<file path="src/rtl/twos_comp_pkg.sv">
// twos_comp_pkg: FSM state encoding and default word width shared by the serial two's-complement block
package twos_comp_pkg;
  localparam int DEF_WIDTH = 8;
  typedef enum logic [1:0] {
    S_IDLE  = 2'd0,
    S_SHIFT = 2'd1,
    S_DONE  = 2'd2
  } state_t;
endpackage

</file>
<file path="src/rtl/serial_twos_comp_core.sv">
// serial_twos_comp_core: bit-serial negation, copies bits up to and including the first 1, inverts the rest
// ports: clk, reset (async high), clr (restart word), en (consume din), din (LSB-first), dout (negated bit)
module serial_twos_comp_core (
  input  logic clk,
  input  logic reset,
  input  logic clr,
  input  logic en,
  input  logic din,
  output logic dout
);
  logic seen_one_q, seen_one_d;
  always_comb seen_one_d = clr ? 1'b0 : en ? (seen_one_q | din) : seen_one_q;
  always_ff @(posedge clk or posedge reset) begin
    if (reset) seen_one_q <= 1'b0;
    else       seen_one_q <= seen_one_d;
  end
  assign dout = din ^ seen_one_q;
endmodule

</file>
<file path="src/rtl/twos_comp_serial_ctrl.sv">
// twos_comp_serial_ctrl: takes a word over valid/ready, negates it LSB-first through the serial core, returns it over valid/ready
// ports: clk, reset (async high); in_valid/in_data/in_ready operand side; out_valid/out_data/out_zero/out_ovf/out_ready result side; busy = not idle
module twos_comp_serial_ctrl
  import twos_comp_pkg::*;
#(
  parameter int WIDTH = DEF_WIDTH
) (
  input  logic             clk,
  input  logic             reset,
  input  logic             in_valid,
  input  logic [WIDTH-1:0] in_data,
  output logic             in_ready,
  output logic             out_valid,
  output logic [WIDTH-1:0] out_data,
  output logic             out_zero,
  output logic             out_ovf,
  input  logic             out_ready,
  output logic             busy
);
  localparam int CW = $clog2(WIDTH);
  state_t state_q, state_d;
  logic [WIDTH-1:0] sreg_q, sreg_d, result_q, result_d, out_data_q, out_data_d;
  logic [CW-1:0] cnt_q, cnt_d;
  logic out_valid_q, out_valid_d, zero_q, zero_d, ovf_q, ovf_d;
  logic accept, shifting, last, obit;
  assign accept   = in_valid && state_q == S_IDLE;
  assign shifting = state_q == S_SHIFT;
  assign last     = cnt_q == CW'(WIDTH - 1);
  serial_twos_comp_core u_core (
    .clk  (clk),
    .reset(reset),
    .clr  (accept),
    .en   (shifting),
    .din  (sreg_q[0]),
    .dout (obit)
  );
  always_comb begin
    state_d     = state_q;
    sreg_d      = sreg_q;
    result_d    = result_q;
    out_data_d  = out_data_q;
    cnt_d       = cnt_q;
    out_valid_d = out_valid_q;
    zero_d      = zero_q;
    ovf_d       = ovf_q;
    case (state_q)
      S_IDLE: if (accept) begin
        sreg_d  = in_data;
        zero_d  = in_data == '0;
        ovf_d   = in_data == {1'b1, {(WIDTH-1){1'b0}}};
        cnt_d   = '0;
        state_d = S_SHIFT;
      end
      S_SHIFT: begin
        sreg_d   = sreg_q >> 1;
        result_d = {obit, result_q[WIDTH-1:1]};
        cnt_d    = last ? cnt_q : cnt_q + 1'b1;
        if (last) begin
          out_data_d  = result_d;
          out_valid_d = 1'b1;
          state_d     = S_DONE;
        end
      end
      S_DONE: if (out_ready) begin
        out_valid_d = 1'b0;
        state_d     = S_IDLE;
      end
      default: state_d = S_IDLE;
    endcase
  end
  always_ff @(posedge clk or posedge reset) begin
    if (reset) begin
      state_q     <= S_IDLE;
      sreg_q      <= '0;
      result_q    <= '0;
      out_data_q  <= '0;
      cnt_q       <= '0;
      out_valid_q <= 1'b0;
      zero_q      <= 1'b0;
      ovf_q       <= 1'b0;
    end else begin
      state_q     <= state_d;
      sreg_q      <= sreg_d;
      result_q    <= result_d;
      out_data_q  <= out_data_d;
      cnt_q       <= cnt_d;
      out_valid_q <= out_valid_d;
      zero_q      <= zero_d;
      ovf_q       <= ovf_d;
    end
  end
  assign in_ready  = state_q == S_IDLE;
  assign busy      = state_q != S_IDLE;
  assign out_valid = out_valid_q;
  assign out_data  = out_data_q;
  assign out_zero  = zero_q;
  assign out_ovf   = ovf_q;
endmodule
</file>
<file path="config.mk">
export PLATFORM = asap7
export DESIGN_NAME = twos_comp_serial_ctrl
export DESIGN_NICKNAME = d
export VERILOG_FILES = /design/src/rtl/twos_comp_pkg.sv /design/src/rtl/serial_twos_comp_core.sv /design/src/rtl/twos_comp_serial_ctrl.sv
export SDC_FILE = /design/constraint.sdc
export NUM_CORES = 1
export LEC_CHECK = 0
export BUFFER_PORTS_ARGS = -buffer_cell BUFx4_ASAP7_75t_R
export CAP_MARGIN = 20
export CORE_ASPECT_RATIO = 1.4
export CORE_MARGIN = 1.2
export CORE_UTILIZATION = 40
export CORNER = BC
export CTS_CLUSTER_DIAMETER = 10
export DETAILED_ROUTE_END_ITERATION = 7
export GPL_TIMING_DRIVEN = 0
export PLACE_DENSITY = 0.6
export SLEW_MARGIN = 20
export SYNTH_ARGS = -nofsm -noshare
export SYNTH_HDL_FRONTEND = slang
export SYNTH_HIERARCHICAL = 1
export SYNTH_MINIMUM_KEEP_SIZE = 0
export SYNTH_SLANG_ARGS = --single-unit
</file>
<file path="constraint.sdc">
# times in ps, capacitances in fF
create_clock -name clk -period 240 [get_ports clk]
set_input_delay 12 -clock clk [delete_from_list [all_inputs] [get_ports clk]]
set_output_delay 12 -clock clk [all_outputs]
set_load 3 [all_outputs]
</file>
==> results of run 1 <==
## worst paths after layout
check / start / to / slack (ps) / cells past startpoint
max: state_q[1] / in_ready / 74 / 4
min: out_ready / state_q[1] / 5 / 4
max reg2reg: cnt_q[0] / out_data[2] / 82 / 4
min reg2reg: out_valid / out_valid / 39 / 1
max in group asynchronous: reset / result_q[2] / 172 / 3
min in group asynchronous: reset / u_core/seen_one_q / 10 / 5
## state kept, by name (all words and copies together) (netlist names)
name / cells
cnt_q: 3
out_data: 8
out_ovf: 1
out_valid: 1
out_zero: 1
result_q: 7
sreg_q: 8
state_q: 2
u_core/seen_one_q: 1
## power by group
part	total [mW]	internal, mW	leakage [nW]	switching [mW]
clock	0.172	0.103	0.826	0.0698
combinational	0.513	0.241	10.1	0.271
sequential	0.392	0.323	3.76	0.0685
## cell usage in the layout, fill, tap and decap left out, drive strengths merged, types with 2 or more instances in the layout
master	instances
TIEHI	32
AO21	9
INV	30
AOI21	17
AND4	8
AO22	7
OAI22	2
BUF	51
OR4	3
AND3	16
OAI21	2
NAND2	5
DFFASRHQN	32
OR3	4
AO32	2
## kinds of logic (layout without fill, tap and decap cells)
logic type | after synthesis | after routing
AOI/OAI and AO/OA | 40 | 40
and+or+nand+nor | 40 | 40
buffers and inverters | 40 | 81
DFF | 32 | 32
other | 2 | 32
xor gates and xnor gates | 2 | 2
## layer usage
metal	global-route usage (%)	wire length, µm	vias up
M1	-	-	629
M2	10.5	152	879
M3	11.5	223	68
M4	2.24	29	12
M5	1.69	8	0
M6	0	0	0
M7	0	0	-
## stage by stage
| step | utilization, % | hold slack, ps | setup WS (ps) | cells | power (mW) |
|---|---|---|---|---|---|
| finish | 53.9 | 5.45 | 74.2 | 293 | 1.08 |
| global route | 53.9 | 3.76 | 66.7 | 293 | 1.12 |
| CTS | 53.6 | 0.149 | 74.9 | 291 | 1.08 |
| detailed placement | 50.9 | 15.8 | 86.7 | 275 | 0.910 |
| global placement | 50.9 | 15.9 | 87.7 | 275 | 0.902 |
| floorplan | - | -2.10 | 94.0 | 186 | 0.800 |
## tightest hold or removal path: cells and delay by family
| kind | cells | cell delay [ps] |
|---|---|---|
| simple gates | 2 | 18 |
| buf+inv | 2 | 26 |
## cell type report
| type | count | area [µm²] |
|---|---|---|
| timing repair buffer | 33 | 3.08 |
| clock buffer | 8 | 1.01 |
| inverter | 30 | 1.41 |
| tie | 32 | 1.40 |
| buffer | 10 | 0.962 |
| sequential | 32 | 12.1 |
| fill | 312 | 26.4 |
| tap | 66 | 1.92 |
| multi-input combinational | 82 | 8.94 |
## repair_timing
| action | 4_1_cts | 5_1_grt |
|---|---|---|
| setup endpoints to repair | 0 | 0 |
| gates resized for setup | 0 | 0 |
| hold buffers | 8 | 2 |
| hold endpoints to repair | 5 | 1 |
==> run_results.csv, run 1 <==
group,metric,value,unit
synthesis,synth_top_area_share,51.5,%
clocking,clkSlewWorstSetupHoldPaths,22,ps
floorplan,num_rows,33,
synthesis,synth_compound_area_share,19.8,%
timing,finalCriticalPeriod,166,ps
clocking,cts_buffers,5,
critical_path,crit_slowest_cell,"DFFASRHQNx1",
detailed_routing,drt_iter0_drc,53,
timing,final-setup-viol-count,0,
detailed_routing,wl_per_cell,1.41,µm
critical_path,cp.arrival,154,ps
timing,setup_tns,0,ps
detailed_routing,antenna_left,0,
floorplan,core,57.3,µm²
critical_path,crit_type,"flip-flop to output port",
min_path,worstHoldPathType,"input port to flip-flop",
synthesis,yosys.cell_count.top_type,"DFFASRHQNx1",
timing,fmax,6030,MHz
power_and_ir_drop,powerDensity,34900,nW/µm²
critical_path,worstPathRequired,228,ps
timing,rsz0062_at_grt,"no",
timing,final-max-slew-violation-count,0,
clocking,clk_latency,37,ps
clocking,cts_sinks,32,
synthesis,yosys-top-cells-count,"DFFASRHQNx1 (32), INVx1 (26), AOI21x1 (17)",
detailed_routing,vias,1588,
synthesis,yosysTopAreaCell,"DFFASRHQNx1",
detailed_routing,finalWirelength,414,µm
timing,relSlewSlack,40.9,%
synthesis,async_reset_ff_share,100,%
clocking,cts_root_buffer,"BUFx2",
synthesis,ys_seq_area_share,51.5,%
synthesis,synthAdderAreaFrac,0,%
synthesis,ys_seq_elements,32,
synthesis,synth-xor-area-share,1.43,%
synthesis,synthTopCellsByArea,"DFFASRHQNx1 (52%), AOI21x1 (8.4%), AND3x1 (5.9%)",
floorplan,pin_count,25,
power_and_ir_drop,peakVddDrop,5700,µV
layout,stdcell_area,30.9,µm²
timing,final_hold_viol_count,0,
global_route,grt_pass1_wl,711,µm
synthesis,synth_comb_area_leader,"compound AO/OA/AOI/OAI gates",
detailed_routing,routed_via_density,5.42,
global_route,grt_max_degree,32,
critical_path,path_buf_inv,3,
critical_path,path_max_fanout,10,
outcome,outcome,"completed",
timing,finalClockSkew,2.78,ps
synthesis,ys.warnings.count,33,
timing,fin_crit_sh,69.1,%
critical_path,cp-start-kind,"flip-flop",
place,post_dp_cell_area,29.1,µm²
power_and_ir_drop,p_leak,14.7,nW
place,hpwl,310,µm
place,port_buffers,23,
layout,drive_gt1_share,26.9,%
critical_path,cpPeakStageDelay,48,ps
synthesis,ys.flop_type,"DFFASRHQNx1",
global_route,grt_pass1_vias,1598,
layout,diodes,0,
global_route,grtUsageTotal,5.35,%
synthesis,synthDistinctLibCells,30,
floorplan,die-area,102,µm²
critical_path,worstPathCellList,"BUFx4f -> NAND2x1 -> INVx2 -> BUFx4",
detailed_routing,dr.pass1.iters,2,
global_route,grt.overflow.total,0,
synthesis,syn_inst,156,
clocking,cts-htree-levels,2,
layout,nNetsFinal,238,
clocking,cts_tree,"built",
floorplan,die_x,8.88,µm
synthesis,syn_area,23.5,µm²
synthesis,syn_avg_cell_area,0.151,µm²
run,drv_cap,0,
place,gp_congestion,0.490,
critical_path,critPathTopFamily,"buffers and inverters",
floorplan,die_y,11.5,µm
clocking,clk_path_buf_depth,2,
layout,areaGrowthSynthToFinish,31.1,%
clocking,post-cts-setup-buffers,0,
floorplan,start_util,41.1,%
critical_path,worst_setup_path_end_kind,"output port",
timing,tightest_slew,189,ps
detailed_routing,drc,0,
synthesis,synth-simple-area-share,16.7,%
(Power assumes the default switching activity.)
==> run 2, diff against run 1 <==
clock period = 173 ps   (was 240 ps; I/O delays follow)
==> run_results.csv, run 2 (synthesis gave the netlist of run 1 again) <==
group,metric,value,unit
outcome,outcome,"completed",
floorplan,die_x,8.88,µm
detailed_routing,drc,0,
critical_path,crit_slowest_cell,"DFFASRHQNx1",
place,port_buffers,23,
global_route,grtUsageTotal,5.38,%
power_and_ir_drop,powerDensity,48400,nW/µm²
detailed_routing,drt_iter0_drc,53,
critical_path,path_max_fanout,10,
power_and_ir_drop,p_leak,14.7,nW
critical_path,worstPathCellList,"BUFx4f -> NAND2x1 -> INVx2 -> BUFx4",
critical_path,worstPathRequired,164,ps
layout,areaGrowthSynthToFinish,31.1,%
critical_path,cp-start-kind,"flip-flop",
critical_path,cpPeakStageDelay,48,ps
detailed_routing,dr.pass1.iters,2,
timing,rsz0062_at_grt,"no",
detailed_routing,vias,1586,
clocking,clkSlewWorstSetupHoldPaths,22,ps
critical_path,startpoint,"state_q[1]",
timing,setup_tns,0,ps
floorplan,start_util,41.1,%
timing,final_hold_viol_count,0,
place,hpwl,310,µm
layout,diodes,0,
timing,finalClockSkew,2.77,ps
clocking,cts_buffers,5,
floorplan,core,57.3,µm²
clocking,clk_latency,37,ps
clocking,post-cts-setup-buffers,0,
timing,final-setup-viol-count,0,
power_and_ir_drop,peakVddDrop,7900,µV
timing,whs,2.05,ps
global_route,grt_pass1_vias,1609,
layout,layout_common_cells,"DFFASRHQNx1 (32), TIEHIx1 (32), INVx1 (26)",
timing,fin_crit_sh,93.7,%
clocking,cts_tree,"built",
layout,drive_gt1_share,26.9,%
critical_path,cp.arrival,153,ps
floorplan,die_y,11.5,µm
layout,utilization,53.9,%
layout,nNetsFinal,238,
clocking,cts_root_buffer,"BUFx2",
clocking,clk_path_buf_depth,2,
critical_path,reg2reg_from,"cnt_q[0]",
critical_path,crit_type,"flip-flop to output port",
global_route,grt_pass1_wl,717,µm
timing,relSlewSlack,40.8,%
clocking,cts-htree-levels,2,
min_path,worstHoldPathType,"input port to flip-flop",
floorplan,num_rows,33,
detailed_routing,routed_via_density,5.41,
timing,tightest_slew,189,ps
detailed_routing,antenna_left,0,
run,drv_cap,0,
floorplan,die-area,102,µm²
timing,finalCriticalPeriod,162,ps
place,gp_congestion,0.490,
global_route,grt_max_degree,32,
clocking,cts_sinks,32,
detailed_routing,finalWirelength,411,µm
layout,stdcell_area,30.9,µm²
critical_path,worst_setup_path_end_kind,"output port",
floorplan,pin_count,25,
detailed_routing,wl_per_cell,1.40,µm
timing,final-max-slew-violation-count,0,
global_route,grt.overflow.total,0,
min_path,hold_start,"out_ready",
place,post_dp_cell_area,29.1,µm²
timing,fmax,6170,MHz
[run 2: through the flow]
stage	worst slack (ps)	cells	power (mW)
after floorplan	27.0	186	1.11
after global placement	20.7	275	1.25
after detailed placement	19.7	275	1.26
after CTS	11.2	293	1.50
after global routing	3.07	293	1.55
final	10.9	293	1.49
[run 2: final timing paths]
kind	to	slack [ps]	cells after the start
max in group asynchronous	result_q[2]	109	3
worst max register to register	out_data[2]	15	4
worst min register to register	out_valid	39	1
worst min-delay path	state_q[1]	2	4
worst max-delay path	in_ready	11	4
min in group asynchronous	u_core/seen_one_q	6	5
[run 2: metal layers]
metal	routed length [µm]	global-route usage [%]	up-vias	part of all wire, %
M1	-	-	629	-
M4	28	2.20	12	6.8
M2	153	10.7	879	37
M3	219	11.6	66	53
M6	0	0	0	0
M5	8	1.69	0	1.9
M7	0	0	-	0
[run 2: layout make-up]
type | instances | area [µm²]
Fill cell | 312 | 26.4
Multi-Input combinational cell | 82 | 8.94
Timing Repair Buffer | 33 | 3.08
Inverter | 30 | 1.41
Tie cell | 32 | 1.40
Tap cell | 66 | 1.92
Sequential cell | 32 | 12.1
Buffer | 10 | 0.962
Clock buffer | 8 | 1.01
[run 2: critical path, delay by kind of cell, from the launching register on]
kind | cells | cell delay [ps]
buffers and inverters | 3 | 49
DFF | 1 | 48
and+or+nand+nor | 1 | 17
[run 2: what timing repair did]
item                      in CTS  in global routing
hold buffers                  10                  0
hold endpoints to repair       6                  0
gates resized for setup        0                  0
[run 2: where the power goes]
group          internal [mW]  switching, mW  total (mW)
combinational          0.335          0.376       0.710
clock                  0.142         0.0969       0.239
sequential             0.449         0.0949       0.544
==> run 3, diff against run 2 <==
CORE_UTILIZATION = 51   (was 40)
PLACE_DENSITY = 0.75   (was 0.6)
clock period = 130 ps   (was 173 ps; I/O delays follow)
==> run_results.csv, run 3 (synthesis gave the netlist of run 1 again) <==
group,metric,value,unit
outcome,outcome,"finished with violations",
outcome,violations,"negative setup slack",
timing,final-setup-viol-count,34,
clocking,cts_tree,"built",
clocking,cts_buffers,5,
floorplan,start_util,53.0,%
timing,rsz0062_at_grt,"yes",
layout,diodes,0,
run,drv_cap,0,
critical_path,cp.arrival,173,ps
global_route,grt_pass1_vias,1723,
place,dpl_worst_slack,-23.4,ps
layout,areaGrowthSynthToFinish,41.3,%
clocking,clkSlewWorstSetupHoldPaths,21,ps
timing,fin_crit_sh,115,%
floorplan,die-area,84.9,µm²
power_and_ir_drop,peakVddDrop,30900,µV
timing,fmax,6700,MHz
global_route,grt_pass1_wl,821,µm
critical_path,path_max_fanout,6,
critical_path,worst_setup_path_end_kind,"flip-flop",
critical_path,r2r_end,"out_data[2]",
timing,finalCriticalPeriod,149,ps
floorplan,num_rows,29,
floorplan,pin_count,25,
critical_path,crit_type,"flip-flop to flip-flop",
clocking,cts-htree-levels,2,
place,gp_congestion,0.477,
power_and_ir_drop,finalPower,2.19,mW
detailed_routing,vias,1781,
timing,final_hold_viol_count,0,
global_route,grt_max_degree,32,
critical_path,r2r_cells,5,
critical_path,cp-start-kind,"flip-flop",
detailed_routing,antenna_left,0,
detailed_routing,finalWirelength,497,µm
place,port_buffers,23,
timing,relSlewSlack,39.4,%
critical_path,reg2reg_from,"state_q[0]",
global_route,grt.overflow.total,0,
detailed_routing,drt_iter0_drc,27,
detailed_routing,dr.pass1.iters,3,
layout,n_fill_cell,199,
detailed_routing,wl_per_cell,1.66,µm
min_path,min_to,"sreg_q[7]",
floorplan,die_x,8.14,µm
power_and_ir_drop,powerDensity,66000,nW/µm²
min_path,worstHoldPathType,"input port to flip-flop",
critical_path,worstPathRequired,154,ps
min_path,min_delay_path_depth,3,
timing,setup_slack,-19.3,ps
min_path,hold_start,"in_valid",
power_and_ir_drop,p_leak,18.9,nW
timing,finalClockSkew,2.82,ps
timing,tightest_slew,194,ps
layout,layout_common_cells,"DFFASRHQNx1 (32), TIEHIx1 (32), INVx1 (26)",
clocking,cts_root_buffer,"BUFx2",
layout,drive_gt1_share,34.3,%
detailed_routing,routed_via_density,5.94,
layout,nNetsFinal,253,
clocking,clk_latency,37,ps
floorplan,core,44.4,µm²
global_route,grtUsageTotal,7.37,%
place,hpwl,318,µm
critical_path,ff2ff_setup_slack,-19,ps
floorplan,die_y,10.4,µm
layout,utilization,74.9,%
clocking,cts_sinks,32,
clocking,clk_path_buf_depth,2,
detailed_routing,drc,0,
timing,final-max-slew-violation-count,0,
run 3: cell types whose count changed in the layout (fill, tap and decap cells not counted), moves of 2 or more:
| cell | change |
|---|---|
| BUFx6f | +11 |
| AO22x1 | -5 |
| AO22x2 | +5 |
| BUFx12f | +4 |
| BUFx3 | +3 |
| BUFx12 | -2 |
| BUFx4 | -2 |
run 3: metrics by stage:
stage                     hold WS, ps  cells  TNS [ps]  instance area (µm²)
final                            4.07    300      -469                 33.3
after global routing             2.73    300      -555                 33.3
after floorplan                 -7.60    186      -147                 25.1
after detailed placement         10.5    267      -334                 29.2
after CTS                       0.674    300      -453                 33.4
after global placement           10.4    267      -274                 29.2
run 3: report_power, final:
group	switching [mW]	internal, mW
logic	0.602	0.648
registers	0.119	0.597
clock network	0.122	0.106
total	0.843	1.35
run 3: cell type report:
cell class	instances	area, µm²	area share (%)
multi-input cells	82	9.20	27.7
inverters	30	1.43	4.30
plain buffers	8	1.31	3.95
repair buffers	50	5.41	16.3
clock buffers	8	0.685	2.06
tie cells	32	1.40	4.21
well taps	58	1.69	5.09
flip-flops and latches	32	12.1	36.5
run 3: worst max-delay path by stage:
stage | from | to | slack [ps] | cells past startpoint
6_report | state_q[0] | out_data[2] | -19 | 5
5_1_grt | state_q[0] | out_data[6] | -22 | 5
4_1_cts | cnt_q[1] | out_data[5] | -22 | 5
3_5_place_dp | cnt_q[0] | out_data[0] | -23 | 4
3_3_place_gp | cnt_q[0] | out_data[2] | -21 | 4
2_1_floorplan | cnt_q[0] | out_data[0] | -15 | 4
run 3: worst max-delay path, stage by stage, from the launching register on:
cell and delay (ps):
DFFASRHQNx1 45, BUFx6f 20, BUFx6f 15, OR3x1 27, BUFx6f 18, AOI21x1 9
run 3: per-layer routing:
metal	share of wire, %	track usage, %	routed length [µm]
M7	0	0	0
M6	0	0	0
M5	2.2	2.06	11
M4	9.1	2.35	45
M3	56	16.2	280
M2	32	15.0	161
run 3: what timing repair did:
item                       CTS  global route
setup endpoints to repair   34            34
setup buffers               10             1
gates cloned                 5             1
gates resized for setup     34             3
hold endpoints to repair     6             1
hold buffers                10             1
pin swaps                    7            11
